### src/rtl/alarm_state_encoder.sv
// Sensor-side alarm word producer: synchronise, debounce and latch smoke/motion/moisture events until acked.
// Optional build macro ALARM_SELFTEST_EN adds a `selftest` input that forces the visible word to 111.
module alarm_state_encoder #(
  parameter int DEBOUNCE_CYCLES = 4,
  parameter int CNT_W           = 8
) (
  input  logic       clk,
  input  logic       reset,
  input  logic       smoke_raw,
  input  logic       motion_raw,
  input  logic       moisture_raw,
  input  logic       armed,
`ifdef ALARM_SELFTEST_EN
  input  logic       selftest,
`endif
  input  logic [2:0] ack,
  output logic [2:0] state,
  output logic       state_chg,
  output logic       any_alarm
);

  typedef enum logic [1:0] {
    IDLE     = 2'd0,
    QUAL     = 2'd1,
    LATCHED  = 2'd2,
    WAIT_LOW = 2'd3
  } chan_state_e;

  localparam logic [CNT_W-1:0] CNT_LAST = CNT_W'(DEBOUNCE_CYCLES - 1);

  // Bit order everywhere: [2]=fire, [1]=burglar, [0]=rain.
  logic [2:0]              raw;
  logic [2:0]              enable;
  logic [2:0]              sync1_q;
  logic [2:0]              syn_q;
  chan_state_e [2:0]       fsm_q;
  chan_state_e [2:0]       fsm_nxt;
  logic [2:0][CNT_W-1:0]   cnt_q;
  logic [2:0][CNT_W-1:0]   cnt_nxt;
  logic [2:0]              latch_nxt;
  logic [2:0]              vis_nxt;
  logic [2:0]              prev_q;
  logic                    force_all;

  assign raw    = {smoke_raw, motion_raw, moisture_raw};
  assign enable = {1'b1, armed, 1'b1};

`ifdef ALARM_SELFTEST_EN
  assign force_all = selftest;
`else
  assign force_all = 1'b0;
`endif

  // Per-channel next state; the disarmed burglar channel is held in IDLE unless already latched.
  always_comb begin
    fsm_nxt   = fsm_q;
    cnt_nxt   = cnt_q;
    latch_nxt = '0;
    for (int i = 0; i < 3; i++) begin
      case (fsm_q[i])
        IDLE: begin
          cnt_nxt[i] = '0;
          if (syn_q[i] && enable[i]) begin
            if (DEBOUNCE_CYCLES == 1) begin
              fsm_nxt[i] = LATCHED;
            end else begin
              fsm_nxt[i] = QUAL;
              cnt_nxt[i] = CNT_W'(1);
            end
          end
        end
        QUAL: begin
          if (!syn_q[i] || !enable[i]) begin
            fsm_nxt[i] = IDLE;
            cnt_nxt[i] = '0;
          end else if (cnt_q[i] == CNT_LAST) begin
            fsm_nxt[i] = LATCHED;
            cnt_nxt[i] = '0;
          end else begin
            cnt_nxt[i] = cnt_q[i] + CNT_W'(1);
          end
        end
        LATCHED: begin
          if (ack[i]) begin
            fsm_nxt[i] = syn_q[i] ? WAIT_LOW : IDLE;
          end
        end
        WAIT_LOW: begin
          if (!syn_q[i]) begin
            fsm_nxt[i] = IDLE;
          end
        end
        default: begin
          fsm_nxt[i] = IDLE;
          cnt_nxt[i] = '0;
        end
      endcase
      latch_nxt[i] = (fsm_nxt[i] == LATCHED);
    end
    vis_nxt = force_all ? 3'b111 : latch_nxt;
  end

  // prev_q trails `state` by one cycle so the change strobe lands the cycle after the change.
  always_ff @(posedge clk or negedge reset) begin
    if (!reset) begin
      sync1_q   <= '0;
      syn_q     <= '0;
      for (int i = 0; i < 3; i++) begin
        fsm_q[i] <= IDLE;
        cnt_q[i] <= '0;
      end
      state     <= '0;
      any_alarm <= 1'b0;
      prev_q    <= '0;
      state_chg <= 1'b0;
    end else begin
      sync1_q   <= raw;
      syn_q     <= sync1_q;
      fsm_q     <= fsm_nxt;
      cnt_q     <= cnt_nxt;
      state     <= vis_nxt;
      any_alarm <= |vis_nxt;
      prev_q    <= state;
      state_chg <= (state != prev_q);
    end
  end

endmodule
### config.mk
export PLATFORM = ihp-sg13g2
export DESIGN_NAME = alarm_state_encoder
export DESIGN_NICKNAME = d
export VERILOG_FILES = /design/src/rtl/alarm_state_encoder.sv
export SDC_FILE = /design/constraint.sdc
export NUM_CORES = 1
export LEC_CHECK = 0
export BUFFER_PORTS_ARGS = -buffer_cell sg13g2_buf_4
export CORE_ASPECT_RATIO = 0.7
export CORE_UTILIZATION = 65
export CTS_BUF_LIST = sg13g2_buf_4 sg13g2_buf_8
export CTS_CLUSTER_DIAMETER = 100
export DETAILED_ROUTE_END_ITERATION = 8
export HOLD_SLACK_MARGIN = 0.05
export PLACE_DENSITY = 0.88
export SETUP_SLACK_MARGIN = 0.4
export SYNTH_ARGS = -nofsm -noshare
export SYNTH_HDL_FRONTEND = slang
export SYNTH_SLANG_ARGS = --single-unit
### constraint.sdc
create_clock -name clk -period 2.9 [get_ports clk]
set_input_delay 0 -clock clk [delete_from_list [all_inputs] [get_ports clk]]
set_output_delay 0 -clock clk [all_outputs]
set_load 0.02 [all_outputs]
==> flow_summary.html, run 1 <==
<table>
<tr><th>Metric</th><th>Value</th></tr>
<tr><th colspan="2">Outcome</th></tr>
<tr><td>Result of the run</td><td>finished clean</td></tr>
<tr><th colspan="2">Floorplan</th></tr>
<tr><td>Initial core utilization</td><td>approximately two thirds</td></tr>
<tr><td>Std-Cell Core Area</td><td>5430 um2</td></tr>
<tr><td>Die Span X</td><td>roughly 130 um</td></tr>
<tr><td>N_taps</td><td>0</td></tr>
<tr><td>Die area</td><td>12300 um2</td></tr>
<tr><td>Number of ports placed on the die boundary</td><td>14</td></tr>
<tr><td>Die Height</td><td>slightly below 100 um</td></tr>
<tr><td># rows</td><td>16</td></tr>
<tr><th colspan="2">GRT</th></tr>
<tr><td>Metal4 track demand over resource in global routing</td><td>0.0805%</td></tr>
<tr><td>Fraction of Metal2 tracks used by global routing</td><td>18.5%</td></tr>
<tr><td>First-pass GRT wire length</td><td>9020 um</td></tr>
<tr><td>Residual overflow from global routing</td><td>0</td></tr>
<tr><td>Antenna violations before repair</td><td>0</td></tr>
<tr><td>Metal3 Use GR</td><td>9.79%</td></tr>
<tr><td>Most utilized layer in the global route result</td><td>Metal2</td></tr>
<tr><td>Number of global-route vias before repair</td><td>~1500</td></tr>
<tr><td>Total Routing Usage GR</td><td>6.76%</td></tr>
<tr><td>Pin count of the biggest net entering global routing</td><td>9</td></tr>
<tr><th colspan="2">Place</th></tr>
<tr><td>Sum of net half-perimeters after detailed placement</td><td>4040 um</td></tr>
<tr><td>RePlAce Congestion</td><td>0.454</td></tr>
<tr><td>Count of buffers from port buffering</td><td>13</td></tr>
<tr><td>Post-Place Worst Slack</td><td>1.88 ns</td></tr>
<tr><th colspan="2">Timing</th></tr>
<tr><td>Setup repair after global routing missed its margin</td><td>false</td></tr>
<tr><td>Total negative slack</td><td>0 ns</td></tr>
<tr><td>Max-fanout violation count</td><td>0</td></tr>
<tr><td>Fin worst setup slack</td><td>between 1.5 and 2 ns</td></tr>
<tr><td>Period Utilization, post-route</td><td>35.9%</td></tr>
<tr><td>Crit path time final</td><td>1.04 ns</td></tr>
<tr><td>Slew Limit Fails</td><td>0</td></tr>
<tr><td>Highest attainable clock frequency</td><td>960 MHz</td></tr>
<tr><td>Worst max-slew margin expressed relative to the limit</td><td>87.9%</td></tr>
<tr><td>Least-Margin Pin Slew</td><td>0.304 ns</td></tr>
<tr><td>Worst clock skew</td><td>between 0.003 and 0.004 ns</td></tr>
<tr><td>Number of failing hold endpoints at the final stage</td><td>0</td></tr>
<tr><td>Worst-case hold slack</td><td>roughly 0.11 ns</td></tr>
<tr><td>Setup-failing EPs final</td><td>0</td></tr>
<tr><th colspan="2">Worst setup path</th></tr>
<tr><td>Worst-path cell with the longest stage delay</td><td>sg13g2_and4_1</td></tr>
<tr><td>Crit path cell chain</td><td>and4_1 -&gt; nand3_1 -&gt; a21o_1 -&gt; a21o_1</td></tr>
<tr><td>First element of the critical path</td><td>cnt_q[0]$_DFFE_PN0P_</td></tr>
<tr><td>Required time at the worst-slack endpoint</td><td>between 3 and 4 ns</td></tr>
<tr><td>Start-to-end type of the worst setup path</td><td>flop to flop</td></tr>
<tr><td>Most frequent cell on the critical path</td><td>sg13g2_a21o_1</td></tr>
<tr><td>Critical path fanouts, max</td><td>8</td></tr>
<tr><td>Reg2reg start</td><td>cnt_q[0]$_DFFE_PN0P_</td></tr>
<tr><td>Kind of end point of the critical path</td><td>flop</td></tr>
<tr><td>Worst path arrival time</td><td>1.15 ns</td></tr>
<tr><td>Type of element launching the critical path</td><td>flop</td></tr>
<tr><td>Max stage delay on crit path</td><td>0.28 ns</td></tr>
<tr><th colspan="2">Detailed routing</th></tr>
<tr><td>Total routed wirelength</td><td>5430 um</td></tr>
<tr><td>DR DRC count</td><td>0</td></tr>
<tr><td>Routed via count</td><td>1590</td></tr>
<tr><td>DRT iter0 DRCs</td><td>roughly 110</td></tr>
<tr><td>Via/cell ratio</td><td>6.63</td></tr>
<tr><td>Total iterations of the first detailed-routing run</td><td>4</td></tr>
<tr><td>Antenna violation net count after detailed routing</td><td>0</td></tr>
<tr><td>Mean routed wirelength per cell</td><td>~23 um</td></tr>
<tr><th colspan="2">Run</th></tr>
<tr><td>Max-cap violations</td><td>0</td></tr>
<tr><th colspan="2">Layout</th></tr>
<tr><td>Antenna diode instance count</td><td>0</td></tr>
<tr><td>Area of the multi-input gates</td><td>approximately 1400 um2</td></tr>
<tr><td>Number of nets in the layout</td><td>247</td></tr>
<tr><td>Post-layout util</td><td>76.6%</td></tr>
<tr><td>Area grow syn2layout</td><td>12.4%</td></tr>
<tr><td>Fraction of layout instances using a drive strength above 1</td><td>9.17%</td></tr>
<tr><td>Flip-flop and latch area</td><td>2160 um2</td></tr>
<tr><td>Number of filler instances in the final layout</td><td>217</td></tr>
<tr><th colspan="2">Synthesis</th></tr>
<tr><td>Sequential area share after synthesis</td><td>58.3%</td></tr>
<tr><td>Synthesized area divided by synthesized cell count</td><td>18.2 um2</td></tr>
<tr><td>Area of the mapped netlist</td><td>3700 um2</td></tr>
<tr><td>Count of cell types in the netlist</td><td>24</td></tr>
<tr><td>Post-synthesis cell type with the largest combined area</td><td>sg13g2_dfrbpq_1</td></tr>
<tr><td>Yosys warns</td><td>1</td></tr>
<tr><td>Flop and latch count out of synthesis</td><td>44</td></tr>
<tr><td>Post-Synthesis Net Count</td><td>about 210</td></tr>
<tr><td>Commonest cells post-synth</td><td>sg13g2_dfrbpq_1, sg13g2_o21ai_1, sg13g2_nor3_1</td></tr>
<tr><td>Most frequently used flop master after synthesis</td><td>sg13g2_dfrbpq_1</td></tr>
<tr><td>Area fraction of the dominant cell type after synthesis</td><td>58.3%</td></tr>
<tr><td>Largest cells by area after synthesis</td><td>sg13g2_dfrbpq_1, sg13g2_o21ai_1, sg13g2_a21o_1, sg13g2_nor3_1, sg13g2_xnor2_1</td></tr>
<tr><td>Synthesized netlist cell count</td><td>203</td></tr>
<tr><td>Most numerous cell in the Yosys netlist</td><td>sg13g2_dfrbpq_1</td></tr>
<tr><th colspan="2">CTS</th></tr>
<tr><td>Clock latency on the worst-skew pair</td><td>0.22 ns</td></tr>
<tr><td>Post-cts hold buffer count</td><td>7</td></tr>
<tr><td>Sink Count</td><td>44</td></tr>
<tr><td>Max H-tree Level</td><td>3</td></tr>
<tr><td>Clock Root Buffer</td><td>sg13g2_buf_4</td></tr>
<tr><td>CTS resizes</td><td>0</td></tr>
<tr><td>Bufs on Longest Clock Path</td><td>2</td></tr>
<tr><td>Worst-path clk slew</td><td>approximately 0.040 ns</td></tr>
<tr><td>CTS buffer count</td><td>9</td></tr>
<tr><td>TritonCTS clock tree</td><td>built</td></tr>
<tr><td>Post-CTS setup buffer count</td><td>0</td></tr>
<tr><th colspan="2">Hold path</th></tr>
<tr><td>Hold crit path type</td><td>input port to flop</td></tr>
<tr><td>Startpoint of the most critical hold path</td><td>ack[1]</td></tr>
<tr><th colspan="2">Power and ir drop</th></tr>
<tr><td>Worst vdd rail ir drop</td><td>0.00136 V</td></tr>
<tr><td>Pleak</td><td>107 nW</td></tr>
<tr><td>Net switching share of the total power</td><td>between 10 and 15%</td></tr>
<tr><td>Internal Pwr Total</td><td>0.000989 W</td></tr>
<tr><td>Net load switching power</td><td>around 0.00017 W</td></tr>
<tr><td>Post-layout power</td><td>between 0.001 and 0.0015 W</td></tr>
<tr><td>Clk network pwr share</td><td>21.1%</td></tr>
<tr><td>Combinational Power Share</td><td>between 5 and 6%</td></tr>
<tr><td>Power share of the sequential group</td><td>between 70% and 80%</td></tr>
<tr><td>Cell area power density</td><td>280 nW/um2</td></tr>
</table>
## path summary, 6_finish.rpt
kind	end	slack [ns]	cells past startpoint
max reg2reg	cnt_q[7]$_DFFE_PN0P_	1.86	4
min reg2reg	syn_q[1]$_DFF_PN0_	0.20	0
min in group asynchronous	cnt_q[21]$_DFFE_PN0P_	0.34	2
min	fsm_q[3]$_DFF_PN0_	0.11	4
max	cnt_q[7]$_DFFE_PN0P_	1.86	4
max in group asynchronous	cnt_q[9]$_DFFE_PN0P_	2.06	4
## layer usage
layer	vias up	wire length (um)
Metal1	816	-
Metal2	720	2830
Metal3	54	2340
Metal4	0	255
Metal5	-	0
## cells in the final DEF (no fill, tap or decap), types with 6 or more instances in the layout
| cell type | n |
|---|---|
| sg13g2_buf_4 | 22 |
| sg13g2_nand2_1 | 13 |
| sg13g2_nand3_1 | 12 |
| sg13g2_inv_1 | 12 |
| sg13g2_a21oi_1 | 7 |
| sg13g2_a21o_1 | 13 |
| sg13g2_buf_1 | 12 |
| sg13g2_and2_1 | 6 |
| sg13g2_o21ai_1 | 25 |
| sg13g2_nor3_1 | 14 |
| sg13g2_dfrbpq_1 | 44 |
| sg13g2_nor2_1 | 11 |
| sg13g2_xnor2_1 | 8 |
| sg13g2_dlygate4sd3_1 | 7 |
## power by group through the flow
stage / combinational, W / clock, W / sequential [W]
floorplan: 0.0000329 / 0 / 0.000861
global placement: 0.0000561 / 0 / 0.000861
detailed placement: 0.0000589 / 0 / 0.000862
CTS: 0.0000650 / 0.000253 / 0.000852
global route: 0.0000717 / 0.000278 / 0.000853
finish: 0.0000651 / 0.000245 / 0.000853
## registers in the layout, indices dropped and copies added (netlist names)
| signal | cells |
|---|---|
| state_chg | 1 |
| fsm_q | 6 |
| state | 3 |
| sync1_q | 3 |
| syn_q | 3 |
| any_alarm | 1 |
| prev_q | 3 |
| cnt_q | 24 |
## cells by family after synthesis
group           count (synthesis)  synth area share, %
xor+xnor                       10                 3.92
compound gates                 45                 12.3
simple gates                   88                 22.0
buf+inv                        16                 3.48
flops                          44                 58.3
## metrics by stage
stage                     std cells  instance area (um2)
final                           240                 4160
after detailed placement        220                 3890
after CTS                       240                 4160
after global placement          220                 3890
after global routing            240                 4160
after floorplan                 203                 3700
## worst max-delay path: cells and delay by family (launching register included)
kind | cells | cell delay [ns]
and+or+nand+nor | 2 | 0.42
DFF | 1 | 0.26
AOI/OAI and AO/OA | 2 | 0.25
## area by class of cell
class | count | area share [%]
sequential | 44 | 51.9
multi-input combinational | 143 | 34.0
timing repair buffer | 32 | 9.38
clock buffer | 9 | 3.14
inverter | 8 | 1.05
clock inverter | 4 | 0.524
Note: power is estimated with default switching activity, not from simulation.
==> run 2: changes to the inputs <==
- ABC_AREA: unset -> 1
- CORE_UTILIZATION: 65 -> 60
- PLACE_DENSITY: 0.88 -> 0.82
- clock period: 2.9 -> 1 ns (I/O delays scaled with it)
==> run 2 against run 1 <==
Core utilization is 4.5 points higher. Setup slack worse by 1.7 ns. Critical path type unchanged. First-iteration DRC count unchanged. Sequential power grew to 3.1 times the previous value. Combinational power rose to 10 times the previous value. Via count grew 14%. Power rose to 3.5 times the previous value. Synthesized cell count grew 10%. Routed wire length rose by 22%. Worst hold slack worse by 0.058 ns.
==> flow_summary.html, run 2 <==
<table>
<tr><th>Metric</th><th>Value</th></tr>
<tr><th colspan="2">Timing</th></tr>
<tr><td>Slew Limit Fails</td><td>0 (unchanged)</td></tr>
<tr><td>Number of failing hold endpoints at the final stage</td><td>0 (unchanged)</td></tr>
<tr><td>Setup repair after global routing missed its margin</td><td>true</td></tr>
<tr><td>Fin worst setup slack</td><td>0.145 ns (-1.71 ns)</td></tr>
<tr><td>Least-Margin Pin Slew</td><td>0.226 ns (-0.0784 ns)</td></tr>
<tr><td>Worst clock skew</td><td>0.00744 ns (+0.00366 ns)</td></tr>
<tr><td>Total negative slack</td><td>0 ns (unchanged)</td></tr>
<tr><td>Highest attainable clock frequency</td><td>1170 MHz (+22%)</td></tr>
<tr><td>Worst max-slew margin expressed relative to the limit</td><td>91.0% (+3.1 points)</td></tr>
<tr><td>Crit path time final</td><td>0.855 ns (-0.187 ns)</td></tr>
<tr><td>Max-fanout violation count</td><td>0 (unchanged)</td></tr>
<tr><td>Setup-failing EPs final</td><td>0 (unchanged)</td></tr>
<tr><td>Period Utilization, post-route</td><td>85.5% (+50 points)</td></tr>
<tr><th colspan="2">Synthesis</th></tr>
<tr><td>Count of cell types in the netlist</td><td>28 (+17%)</td></tr>
<tr><td>Mux contribution to synthesized area</td><td>0% (unchanged)</td></tr>
<tr><td>Share of the synthesized netlist area taken by xor and xnor gates</td><td>2.34% (-1.6 points)</td></tr>
<tr><td>Sequential area share after synthesis</td><td>57.9% (-0.34 points)</td></tr>
<tr><td>Flop and latch count out of synthesis</td><td>44 (unchanged)</td></tr>
<tr><td>Area fraction of the dominant cell type after synthesis</td><td>57.9% (-0.34 points)</td></tr>
<tr><td>Largest cells by area after synthesis</td><td>sg13g2_dfrbpq_1, sg13g2_nand2_1, sg13g2_nor2_1, sg13g2_inv_1, sg13g2_nand3_1</td></tr>
<tr><td>Synthesized netlist cell count</td><td>224 (+10%)</td></tr>
<tr><td>Commonest cells post-synth</td><td>sg13g2_dfrbpq_1, sg13g2_nand2_1, sg13g2_nor2_1</td></tr>
<tr><td>Post-synthesis cell type with the largest combined area</td><td>sg13g2_dfrbpq_1</td></tr>
<tr><td>Main combinational cell family by area after synthesis</td><td>simple AND/OR/NAND/NOR gates</td></tr>
<tr><td>Share of the synthesized area in compound gates (AO/OA/AOI/OAI)</td><td>6.00% (-6.3 points)</td></tr>
<tr><td>Most numerous cell in the Yosys netlist</td><td>sg13g2_dfrbpq_1</td></tr>
<tr><td>Area share of and/or/nand/nor cells after synthesis</td><td>27.7% (+5.7 points)</td></tr>
<tr><td>Yosys warns</td><td>1 (unchanged)</td></tr>
<tr><td>Synthesized area divided by synthesized cell count</td><td>16.6 um2 (-8.8%)</td></tr>
<tr><td>Post-Synthesis Net Count</td><td>233 (+9.9%)</td></tr>
<tr><td>Most frequently used flop master after synthesis</td><td>sg13g2_dfrbpq_1</td></tr>
<tr><td>Area of the mapped netlist</td><td>3720 um2 (+0.59%)</td></tr>
<tr><th colspan="2">Power and ir drop</th></tr>
<tr><td>Clk network pwr share</td><td>18.4% (-2.7 points)</td></tr>
<tr><td>Net load switching power</td><td>0.000829 W (+380%)</td></tr>
<tr><td>Power share of the sequential group</td><td>65.3% (-8.0 points)</td></tr>
<tr><td>Net switching share of the total power</td><td>20.3% (+5.4 points)</td></tr>
<tr><td>Internal Pwr Total</td><td>0.00326 W (+230%)</td></tr>
<tr><td>Post-layout power</td><td>0.00409 W (+250%)</td></tr>
<tr><td>Worst vdd rail ir drop</td><td>0.00915 V (+570%)</td></tr>
<tr><td>Pleak</td><td>114 nW (+6.4%)</td></tr>
<tr><td>Cell area power density</td><td>838 nW/um2 (+200%)</td></tr>
<tr><td>Combinational Power Share</td><td>16.2% (+11 points)</td></tr>
<tr><th colspan="2">Detailed routing</th></tr>
<tr><td>DR WL Metal4</td><td>470 um (+84%)</td></tr>
<tr><td>Via/cell ratio</td><td>5.80 (-12%)</td></tr>
<tr><td>Metal2 routed wirelength after detailed routing</td><td>3250 um (+15%)</td></tr>
<tr><td>Amount of wire on Metal3 after detailed routing</td><td>2890 um (+23%)</td></tr>
<tr><td>Uppermost signal routing layer after detailed routing</td><td>Metal4</td></tr>
<tr><td>Total routed wirelength</td><td>6620 um (+22%)</td></tr>
<tr><td>Antenna violation net count after detailed routing</td><td>0 (unchanged)</td></tr>
<tr><td>Mean routed wirelength per cell</td><td>21.1 um (-6.5%)</td></tr>
<tr><td>Routed via count</td><td>1816 (+14%)</td></tr>
<tr><td>Total iterations of the first detailed-routing run</td><td>4 (unchanged)</td></tr>
<tr><td>DRT iter0 DRCs</td><td>106 (unchanged)</td></tr>
<tr><td>DR DRC count</td><td>0 (unchanged)</td></tr>
<tr><th colspan="2">CTS</th></tr>
<tr><td>Clock Root Buffer</td><td>sg13g2_buf_4</td></tr>
<tr><td>Max H-tree Level</td><td>3 (unchanged)</td></tr>
<tr><td>CTS buffer count</td><td>9 (unchanged)</td></tr>
<tr><td>Bufs on Longest Clock Path</td><td>2 (unchanged)</td></tr>
<tr><td>Sink Count</td><td>44 (unchanged)</td></tr>
<tr><td>Worst-path clk slew</td><td>0.05 ns (about the same)</td></tr>
<tr><td>Post-cts hold buffer count</td><td>4 (-3)</td></tr>
<tr><td>Clock latency on the worst-skew pair</td><td>0.23 ns (about the same)</td></tr>
<tr><td>TritonCTS clock tree</td><td>built</td></tr>
<tr><th colspan="2">Worst setup path</th></tr>
<tr><td>Kind of end point of the critical path</td><td>flop</td></tr>
<tr><td>Flop-to-flop setup slack</td><td>0.14 ns (-1.71 ns)</td></tr>
<tr><td>CP top delay family</td><td>flip-flops</td></tr>
<tr><td>Start-to-end type of the worst setup path</td><td>flop to flop</td></tr>
<tr><td>Max stage delay on crit path</td><td>0.24 ns (-0.04 ns)</td></tr>
<tr><td>Reg2reg start</td><td>fsm_q[5]$_DFF_PN0_</td></tr>
<tr><td>Worst-path cell with the longest stage delay</td><td>sg13g2_dfrbpq_2</td></tr>
<tr><td>Worst path arrival time</td><td>0.97 ns (-0.18 ns)</td></tr>
<tr><td>Type of element launching the critical path</td><td>flop</td></tr>
<tr><td>Crit path buf inv count</td><td>2 (+2)</td></tr>
<tr><td>Required time at the worst-slack endpoint</td><td>1.12 ns (-1.89 ns)</td></tr>
<tr><td>Reg2reg end</td><td>cnt_q[22]$_DFFE_PN0P_</td></tr>
<tr><td>Most frequent cell on the critical path</td><td>sg13g2_buf_1</td></tr>
<tr><td>Critical path fanouts, max</td><td>4 (-4)</td></tr>
<tr><td>Worst-case reg-to-reg path depth</td><td>5 (+1)</td></tr>
<tr><td>Crit path cell chain</td><td>buf_1 -&gt; buf_1 -&gt; nor2_2 -&gt; nand2b_2 -&gt; a21oi_2</td></tr>
<tr><th colspan="2">Hold path</th></tr>
<tr><td>Hold crit path type</td><td>input port to flop</td></tr>
<tr><td>Endpoint of the worst hold path</td><td>cnt_q[8]$_DFFE_PN0P_</td></tr>
<tr><td>Startpoint of the most critical hold path</td><td>armed</td></tr>
<tr><td>Worst hold path depth</td><td>4 (unchanged)</td></tr>
<tr><th colspan="2">Layout</th></tr>
<tr><td>Post-layout util</td><td>81.1% (+4.5 points)</td></tr>
<tr><td>Registers with the most flip-flops</td><td>cnt_q: 24 flops, fsm_q: 6 flops</td></tr>
<tr><td>Fraction of layout instances using a drive strength above 1</td><td>45.0% (+36 points)</td></tr>
<tr><td>Most common library cell in the layout ignoring fill and taps</td><td>sg13g2_buf_1</td></tr>
<tr><td>Max reg flops</td><td>24 (unchanged)</td></tr>
<tr><td>Area grow syn2layout</td><td>31.1%</td></tr>
<tr><td>Number of filler instances in the final layout</td><td>204 (-6.0%)</td></tr>
<tr><td>Antenna diode instance count</td><td>0 (unchanged)</td></tr>
<tr><td>Number of nets in the layout</td><td>317 (+28%)</td></tr>
<tr><td>Register with the highest flop count</td><td>cnt_q</td></tr>
<tr><td>Commonest non-fill, non-tap cells in the layout</td><td>sg13g2_buf_1, sg13g2_nor2_2, sg13g2_nand2_2, sg13g2_dfrbpq_1, sg13g2_buf_4</td></tr>
<tr><th colspan="2">Floorplan</th></tr>
<tr><td>Std-Cell Core Area</td><td>6010 um2 (+11%)</td></tr>
<tr><td>Number of ports placed on the die boundary</td><td>14 (unchanged)</td></tr>
<tr><td>N_taps</td><td>0 (unchanged)</td></tr>
<tr><td># rows</td><td>17 (+1)</td></tr>
<tr><td>Die Span X</td><td>129 um (+3.2%)</td></tr>
<tr><td>Die Height</td><td>101 um (+2.8%)</td></tr>
<tr><td>Die area</td><td>13000 um2 (+6.1%)</td></tr>
<tr><td>Initial core utilization</td><td>61.9% (-6.3 points)</td></tr>
<tr><th colspan="2">Place</th></tr>
<tr><td>Post-Place Worst Slack</td><td>0.144 ns (-1.73 ns)</td></tr>
<tr><td>Count of buffers from port buffering</td><td>13 (unchanged)</td></tr>
<tr><td>Sum of net half-perimeters after detailed placement</td><td>3980 um (-1.6%)</td></tr>
<tr><td>RePlAce Congestion</td><td>0.455 (+0.29%)</td></tr>
<tr><th colspan="2">GRT</th></tr>
<tr><td>Antenna violations before repair</td><td>0 (unchanged)</td></tr>
<tr><td>Pin count of the biggest net entering global routing</td><td>9 (unchanged)</td></tr>
<tr><td>Residual overflow from global routing</td><td>0 (unchanged)</td></tr>
<tr><td>First-pass GRT wire length</td><td>10500 um (+16%)</td></tr>
<tr><td>Number of global-route vias before repair</td><td>1748 (+14%)</td></tr>
<tr><td>Total Routing Usage GR</td><td>7.17% (+0.41 points)</td></tr>
<tr><th colspan="2">Outcome</th></tr>
<tr><td>Result of the run</td><td>finished clean</td></tr>
<tr><th colspan="2">Run</th></tr>
<tr><td>Max-cap violations</td><td>0 (unchanged)</td></tr>
</table>
==> run 2: cell count changes after synthesis, moves of 4 or more <==
cell            before  now
sg13g2_or2_1         5    0
sg13g2_a21o_1       13    0
sg13g2_nand2_1      13   36
sg13g2_and2_1        6    0
sg13g2_inv_1         8   26
sg13g2_nor2_1       11   36
sg13g2_nor2_2        0    7
sg13g2_nand2_2       0    5
sg13g2_nor4_1        5    1
sg13g2_o21ai_1      25    9
sg13g2_nor3_1       14    8
==> run 2: metal layers <==
layer	vias up	track usage (%)
Metal1	929	-
Metal2	798	17.5
Metal3	89	11.7
Metal4	0	0.0347
Metal5	-	0
==> run 2: kinds of logic after synthesis <==
logic type      Yosys count
simple gates            121
flops                    44
buf+inv                  30
compound gates           23
xor+xnor                  6
==> run 2: power by group through the flow <==
stage,registers [W],logic [W],clock network [W]
3_5_place_dp,0.00271,0.000439,0
6_report,0.00267,0.000664,0.000753
3_3_place_gp,0.00270,0.000430,0
4_1_cts,0.00267,0.000584,0.000768
2_1_floorplan,0.00270,0.000314,0
5_1_grt,0.00268,0.000728,0.000844
==> run 2: worst max-delay path by stage <==
stage | slack [ns] | startpoint | to | depth (start not counted)
after CTS | 0.19 | cnt_q[17]$_DFFE_PN0P_ | cnt_q[22]$_DFFE_PN0P_ | 7
final | 0.14 | fsm_q[5]$_DFF_PN0_ | cnt_q[22]$_DFFE_PN0P_ | 5
after floorplan | 0.21 | fsm_q[5]$_DFF_PN0_ | cnt_q[22]$_DFFE_PN0P_ | 7
after global placement | 0.14 | fsm_q[1]$_DFF_PN0_ | cnt_q[7]$_DFFE_PN0P_ | 6
after detailed placement | 0.14 | fsm_q[1]$_DFF_PN0_ | cnt_q[7]$_DFFE_PN0P_ | 6
after global routing | 0.09 | fsm_q[5]$_DFF_PN0_ | fsm_q[4]$_DFF_PN0_ | 7
==> run 2: repair_timing <==
item	in CTS	in global routing
pin swaps	21	21
resized for setup	35	31
setup buffers	38	11
endpoints found under the setup margin	33	36
endpoints found under the hold margin	8	2
==> run 2: cell type report <==
cell class | count | area (um2) | area share (%)
repair buffers | 74 | 729 | 15.0
multi-input cells | 150 | 1580 | 32.4
clock inverters | 7 | 38.1 | 0.781
flip-flops and latches | 44 | 2190 | 44.9
inverters | 29 | 205 | 4.20
clock buffers | 9 | 131 | 2.68
==> run 2: worst register-to-register path, delay by kind of cell, from the launching register on <==
kind / cells / stage delay, ns
AO/OA/AOI/OAI: 1 / 0.06
buffers and inverters: 2 / 0.21
AND/OR/NAND/NOR: 2 / 0.23
flip-flops: 1 / 0.24
==> run 2: stage by stage <==
stage	area, um2	std cells	hold slack (ns)
floorplan	3820	224	0.0322
global placement	4030	244	0.0919
detailed placement	4030	244	0.0925
CTS	4700	302	0.0277
global route	4880	313	0.0486
finish	4880	313	0.0558
==> run 3: changes to the inputs <==
- CORE_UTILIZATION: 60 -> 45
- PLACE_DENSITY: 0.82 -> unset
==> run 3 against run 2 <==
Design area is 1.9% higher. Register-to-register slack improved by 0.03 ns. Power rose by 0.33%. Largest power group unchanged. Flip-flop and latch count unchanged. Clock-buffer cell count stayed put. Non-clock buffer count up 19. Die area rose by 23%.
==> flow_summary.html, run 3 (synthesized netlist as in run 2, its figures left out) <==
<table>
<tr><th>Metric</th><th>Value</th></tr>
<tr><th colspan="2">Outcome</th></tr>
<tr><td>Result of the run</td><td>finished clean</td></tr>
<tr><th colspan="2">Layout</th></tr>
<tr><td>Antenna diode instance count</td><td>0 (unchanged)</td></tr>
<tr><td>Commonest non-fill, non-tap cells in the layout</td><td>sg13g2_buf_1, sg13g2_inv_1, sg13g2_dfrbpq_1, sg13g2_nor2_2, sg13g2_buf_4</td></tr>
<tr><td>Most common library cell in the layout ignoring fill and taps</td><td>sg13g2_buf_1</td></tr>
<tr><td>Register with the highest flop count</td><td>cnt_q</td></tr>
<tr><td>Fraction of layout instances using a drive strength above 1</td><td>39.8% (-5.3 points)</td></tr>
<tr><td>Number of filler instances in the final layout</td><td>396 (+94%)</td></tr>
<tr><td>Number of nets in the layout</td><td>336 (+6.0%)</td></tr>
<tr><td>Registers with the most flip-flops</td><td>cnt_q: 24 flops, fsm_q: 6 flops</td></tr>
<tr><td>Area grow syn2layout</td><td>33.5%</td></tr>
<tr><td>Max reg flops</td><td>24 (unchanged)</td></tr>
<tr><td>Post-layout util</td><td>64.1% (-17 points)</td></tr>
<tr><th colspan="2">Detailed routing</th></tr>
<tr><td>DRT iter0 DRCs</td><td>63 (-41%)</td></tr>
<tr><td>Total routed wirelength</td><td>6460 um (-2.4%)</td></tr>
<tr><td>Routed via count</td><td>1781 (-1.9%)</td></tr>
<tr><td>Total iterations of the first detailed-routing run</td><td>4 (unchanged)</td></tr>
<tr><td>Uppermost signal routing layer after detailed routing</td><td>Metal4</td></tr>
<tr><td>Metal2 routed wirelength after detailed routing</td><td>3260 um (+0.34%)</td></tr>
<tr><td>DR DRC count</td><td>0 (unchanged)</td></tr>
<tr><td>Mean routed wirelength per cell</td><td>19.5 um (-8.0%)</td></tr>
<tr><td>Antenna violation net count after detailed routing</td><td>0 (unchanged)</td></tr>
<tr><td>Amount of wire on Metal3 after detailed routing</td><td>3090 um (+6.8%)</td></tr>
<tr><td>Via/cell ratio</td><td>5.36 (-7.5%)</td></tr>
<tr><td>DR WL Metal4</td><td>102 um (-78%)</td></tr>
<tr><th colspan="2">Power and ir drop</th></tr>
<tr><td>Pleak</td><td>203 nW (+78%)</td></tr>
<tr><td>Net load switching power</td><td>0.000824 W (-0.63%)</td></tr>
<tr><td>Worst vdd rail ir drop</td><td>0.0119 V (+30%)</td></tr>
<tr><td>Combinational Power Share</td><td>16.8% (+0.6 points)</td></tr>
<tr><td>Clk network pwr share</td><td>18.4% (about the same)</td></tr>
<tr><td>Power share of the sequential group</td><td>64.8% (-0.5 points)</td></tr>
<tr><td>Internal Pwr Total</td><td>0.00328 W (+0.57%)</td></tr>
<tr><td>Net switching share of the total power</td><td>20.1% (-0.19 points)</td></tr>
<tr><td>Cell area power density</td><td>825 nW/um2 (-1.5%)</td></tr>
<tr><td>Post-layout power</td><td>0.00410 W (+0.33%)</td></tr>
<tr><th colspan="2">Timing</th></tr>
<tr><td>Period Utilization, post-route</td><td>82.4% (-3.1 points)</td></tr>
<tr><td>Worst clock skew</td><td>0.00913 ns (+0.00169 ns)</td></tr>
<tr><td>Highest attainable clock frequency</td><td>1210 MHz (+3.8%)</td></tr>
<tr><td>Worst max-slew margin expressed relative to the limit</td><td>92.7% (+1.7 points)</td></tr>
<tr><td>Number of failing hold endpoints at the final stage</td><td>0 (unchanged)</td></tr>
<tr><td>Setup repair after global routing missed its margin</td><td>true</td></tr>
<tr><td>Total negative slack</td><td>0 ns (unchanged)</td></tr>
<tr><td>Max-fanout violation count</td><td>0 (unchanged)</td></tr>
<tr><td>Worst-case hold slack</td><td>0.0468 ns (-0.00893 ns)</td></tr>
<tr><td>Crit path time final</td><td>0.824 ns (-0.0314 ns)</td></tr>
<tr><td>Least-Margin Pin Slew</td><td>0.183 ns (-0.0427 ns)</td></tr>
<tr><td>Setup-failing EPs final</td><td>0 (unchanged)</td></tr>
<tr><td>Slew Limit Fails</td><td>0 (unchanged)</td></tr>
<tr><th colspan="2">Worst setup path</th></tr>
<tr><td>Kind of end point of the critical path</td><td>flop</td></tr>
<tr><td>Max stage delay on crit path</td><td>0.20 ns (-0.04 ns)</td></tr>
<tr><td>Start-to-end type of the worst setup path</td><td>flop to flop</td></tr>
<tr><td>Crit path cell chain</td><td>nand2_2 -&gt; o21ai_1 -&gt; buf_1 -&gt; nand3_1 -&gt; nand2_1</td></tr>
<tr><td>Critical path fanouts, max</td><td>4 (unchanged)</td></tr>
<tr><td>Required time at the worst-slack endpoint</td><td>1.11 ns (about the same)</td></tr>
<tr><td>Worst-path cell with the longest stage delay</td><td>sg13g2_dfrbpq_2</td></tr>
<tr><td>Type of element launching the critical path</td><td>flop</td></tr>
<tr><td>Worst path arrival time</td><td>0.93 ns (-0.04 ns)</td></tr>
<tr><th colspan="2">CTS</th></tr>
<tr><td>TritonCTS clock tree</td><td>built</td></tr>
<tr><td>CTS buffer count</td><td>9 (unchanged)</td></tr>
<tr><td>Clock latency on the worst-skew pair</td><td>0.23 ns (about the same)</td></tr>
<tr><td>Bufs on Longest Clock Path</td><td>2 (unchanged)</td></tr>
<tr><td>Worst-path clk slew</td><td>0.05 ns (about the same)</td></tr>
<tr><td>Max H-tree Level</td><td>3 (unchanged)</td></tr>
<tr><td>Post-cts hold buffer count</td><td>4 (unchanged)</td></tr>
<tr><td>Clock Root Buffer</td><td>sg13g2_buf_4</td></tr>
<tr><td>Sink Count</td><td>44 (unchanged)</td></tr>
<tr><th colspan="2">Floorplan</th></tr>
<tr><td>Die Span X</td><td>144 um (+11%)</td></tr>
<tr><td>Std-Cell Core Area</td><td>7760 um2 (+29%)</td></tr>
<tr><td>Initial core utilization</td><td>48.0% (-14 points)</td></tr>
<tr><td>Die Height</td><td>111 um (+10%)</td></tr>
<tr><td>Die area</td><td>16000 um2 (+23%)</td></tr>
<tr><td>Number of ports placed on the die boundary</td><td>14 (unchanged)</td></tr>
<tr><td># rows</td><td>19 (+2)</td></tr>
<tr><td>N_taps</td><td>0 (unchanged)</td></tr>
<tr><th colspan="2">GRT</th></tr>
<tr><td>First-pass GRT wire length</td><td>10400 um (-0.13%)</td></tr>
<tr><td>Total Routing Usage GR</td><td>5.87% (-1.3 points)</td></tr>
<tr><td>Number of global-route vias before repair</td><td>1903 (+8.9%)</td></tr>
<tr><td>Residual overflow from global routing</td><td>0 (unchanged)</td></tr>
<tr><td>Pin count of the biggest net entering global routing</td><td>9 (unchanged)</td></tr>
<tr><td>Antenna violations before repair</td><td>0 (unchanged)</td></tr>
<tr><th colspan="2">Place</th></tr>
<tr><td>RePlAce Congestion</td><td>0.467 (+2.7%)</td></tr>
<tr><td>Count of buffers from port buffering</td><td>13 (unchanged)</td></tr>
<tr><td>Sum of net half-perimeters after detailed placement</td><td>3870 um (-2.6%)</td></tr>
<tr><th colspan="2">Run</th></tr>
<tr><td>Max-cap violations</td><td>0 (unchanged)</td></tr>
<tr><th colspan="2">Hold path</th></tr>
<tr><td>Hold crit path type</td><td>input port to flop</td></tr>
</table>
## run 3: layer usage
| metal | vias to the layer above | GRT usage (%) |
|---|---|---|
| Metal1 | 962 | - |
| Metal2 | 795 | 12.9 |
| Metal3 | 24 | 10.5 |
| Metal4 | 0 | 0.286 |
| Metal5 | - | 0 |
## run 3: worst paths after layout
| kind | depth (start not counted) | endpoint | slack (ns) | startpoint |
|---|---|---|---|---|
| setup reg to reg | 5 | cnt_q[15]$_DFFE_PN0P_ | 0.18 | syn_q[1]$_DFF_PN0_ |
| setup / recovery | 5 | cnt_q[15]$_DFFE_PN0P_ | 0.18 | syn_q[1]$_DFF_PN0_ |
| hold reg to reg | 0 | syn_q[1]$_DFF_PN0_ | 0.20 | sync1_q[1]$_DFF_PN0_ |
| min in group asynchronous | 2 | cnt_q[19]$_DFFE_PN0P_ | 0.10 | reset |
| hold / removal | 3 | state[2]$_DFF_PN0_ | 0.05 | ack[2] |
| max in group asynchronous | 2 | cnt_q[23]$_DFFE_PN0P_ | 0.55 | reset |
## run 3: power groups by stage
stage                     sequential, W  clock (W)  combinational [W]
after CTS                       0.00265   0.000778           0.000629
after floorplan                 0.00270          0           0.000314
after global placement          0.00269          0           0.000445
after detailed placement        0.00270          0           0.000440
final                           0.00266   0.000754           0.000690
after global routing            0.00266   0.000848           0.000755
## run 3: worst max-delay path, delay by kind of cell (launching register included)
family | cells | cell delay, ns
AOI/OAI and AO/OA | 1 | 0.17
and+or+nand+nor | 3 | 0.23
buffers and inverters | 1 | 0.11
DFF | 1 | 0.20
## run 3: timing repair
item,4_1_cts,5_1_grt
endpoints found under the hold margin,11,3
pin swaps,23,26
endpoints found under the setup margin,33,36
setup buffers,59,10
cloned,0,0
resized for setup,31,22
## run 3: final cells by class
| type | count | area (um2) | share of cell area [%] |
|---|---|---|---|
| sequential | 44 | 2190 | 44.1 |
| clock buffer | 9 | 131 | 2.63 |
| multi-input combinational | 150 | 1550 | 31.3 |
| clock inverter | 7 | 38.1 | 0.767 |
| timing repair buffer | 93 | 853 | 17.2 |
| inverter | 29 | 201 | 4.05 |
## run 3: metrics by stage
stage	worst slack, ns	std cells	area, um2
after floorplan	0.212	224	3820
after global placement	0.132	243	4020
after detailed placement	0.120	243	4020
after CTS	0.194	322	4800
after global routing	0.114	332	4970
final	0.176	332	4970
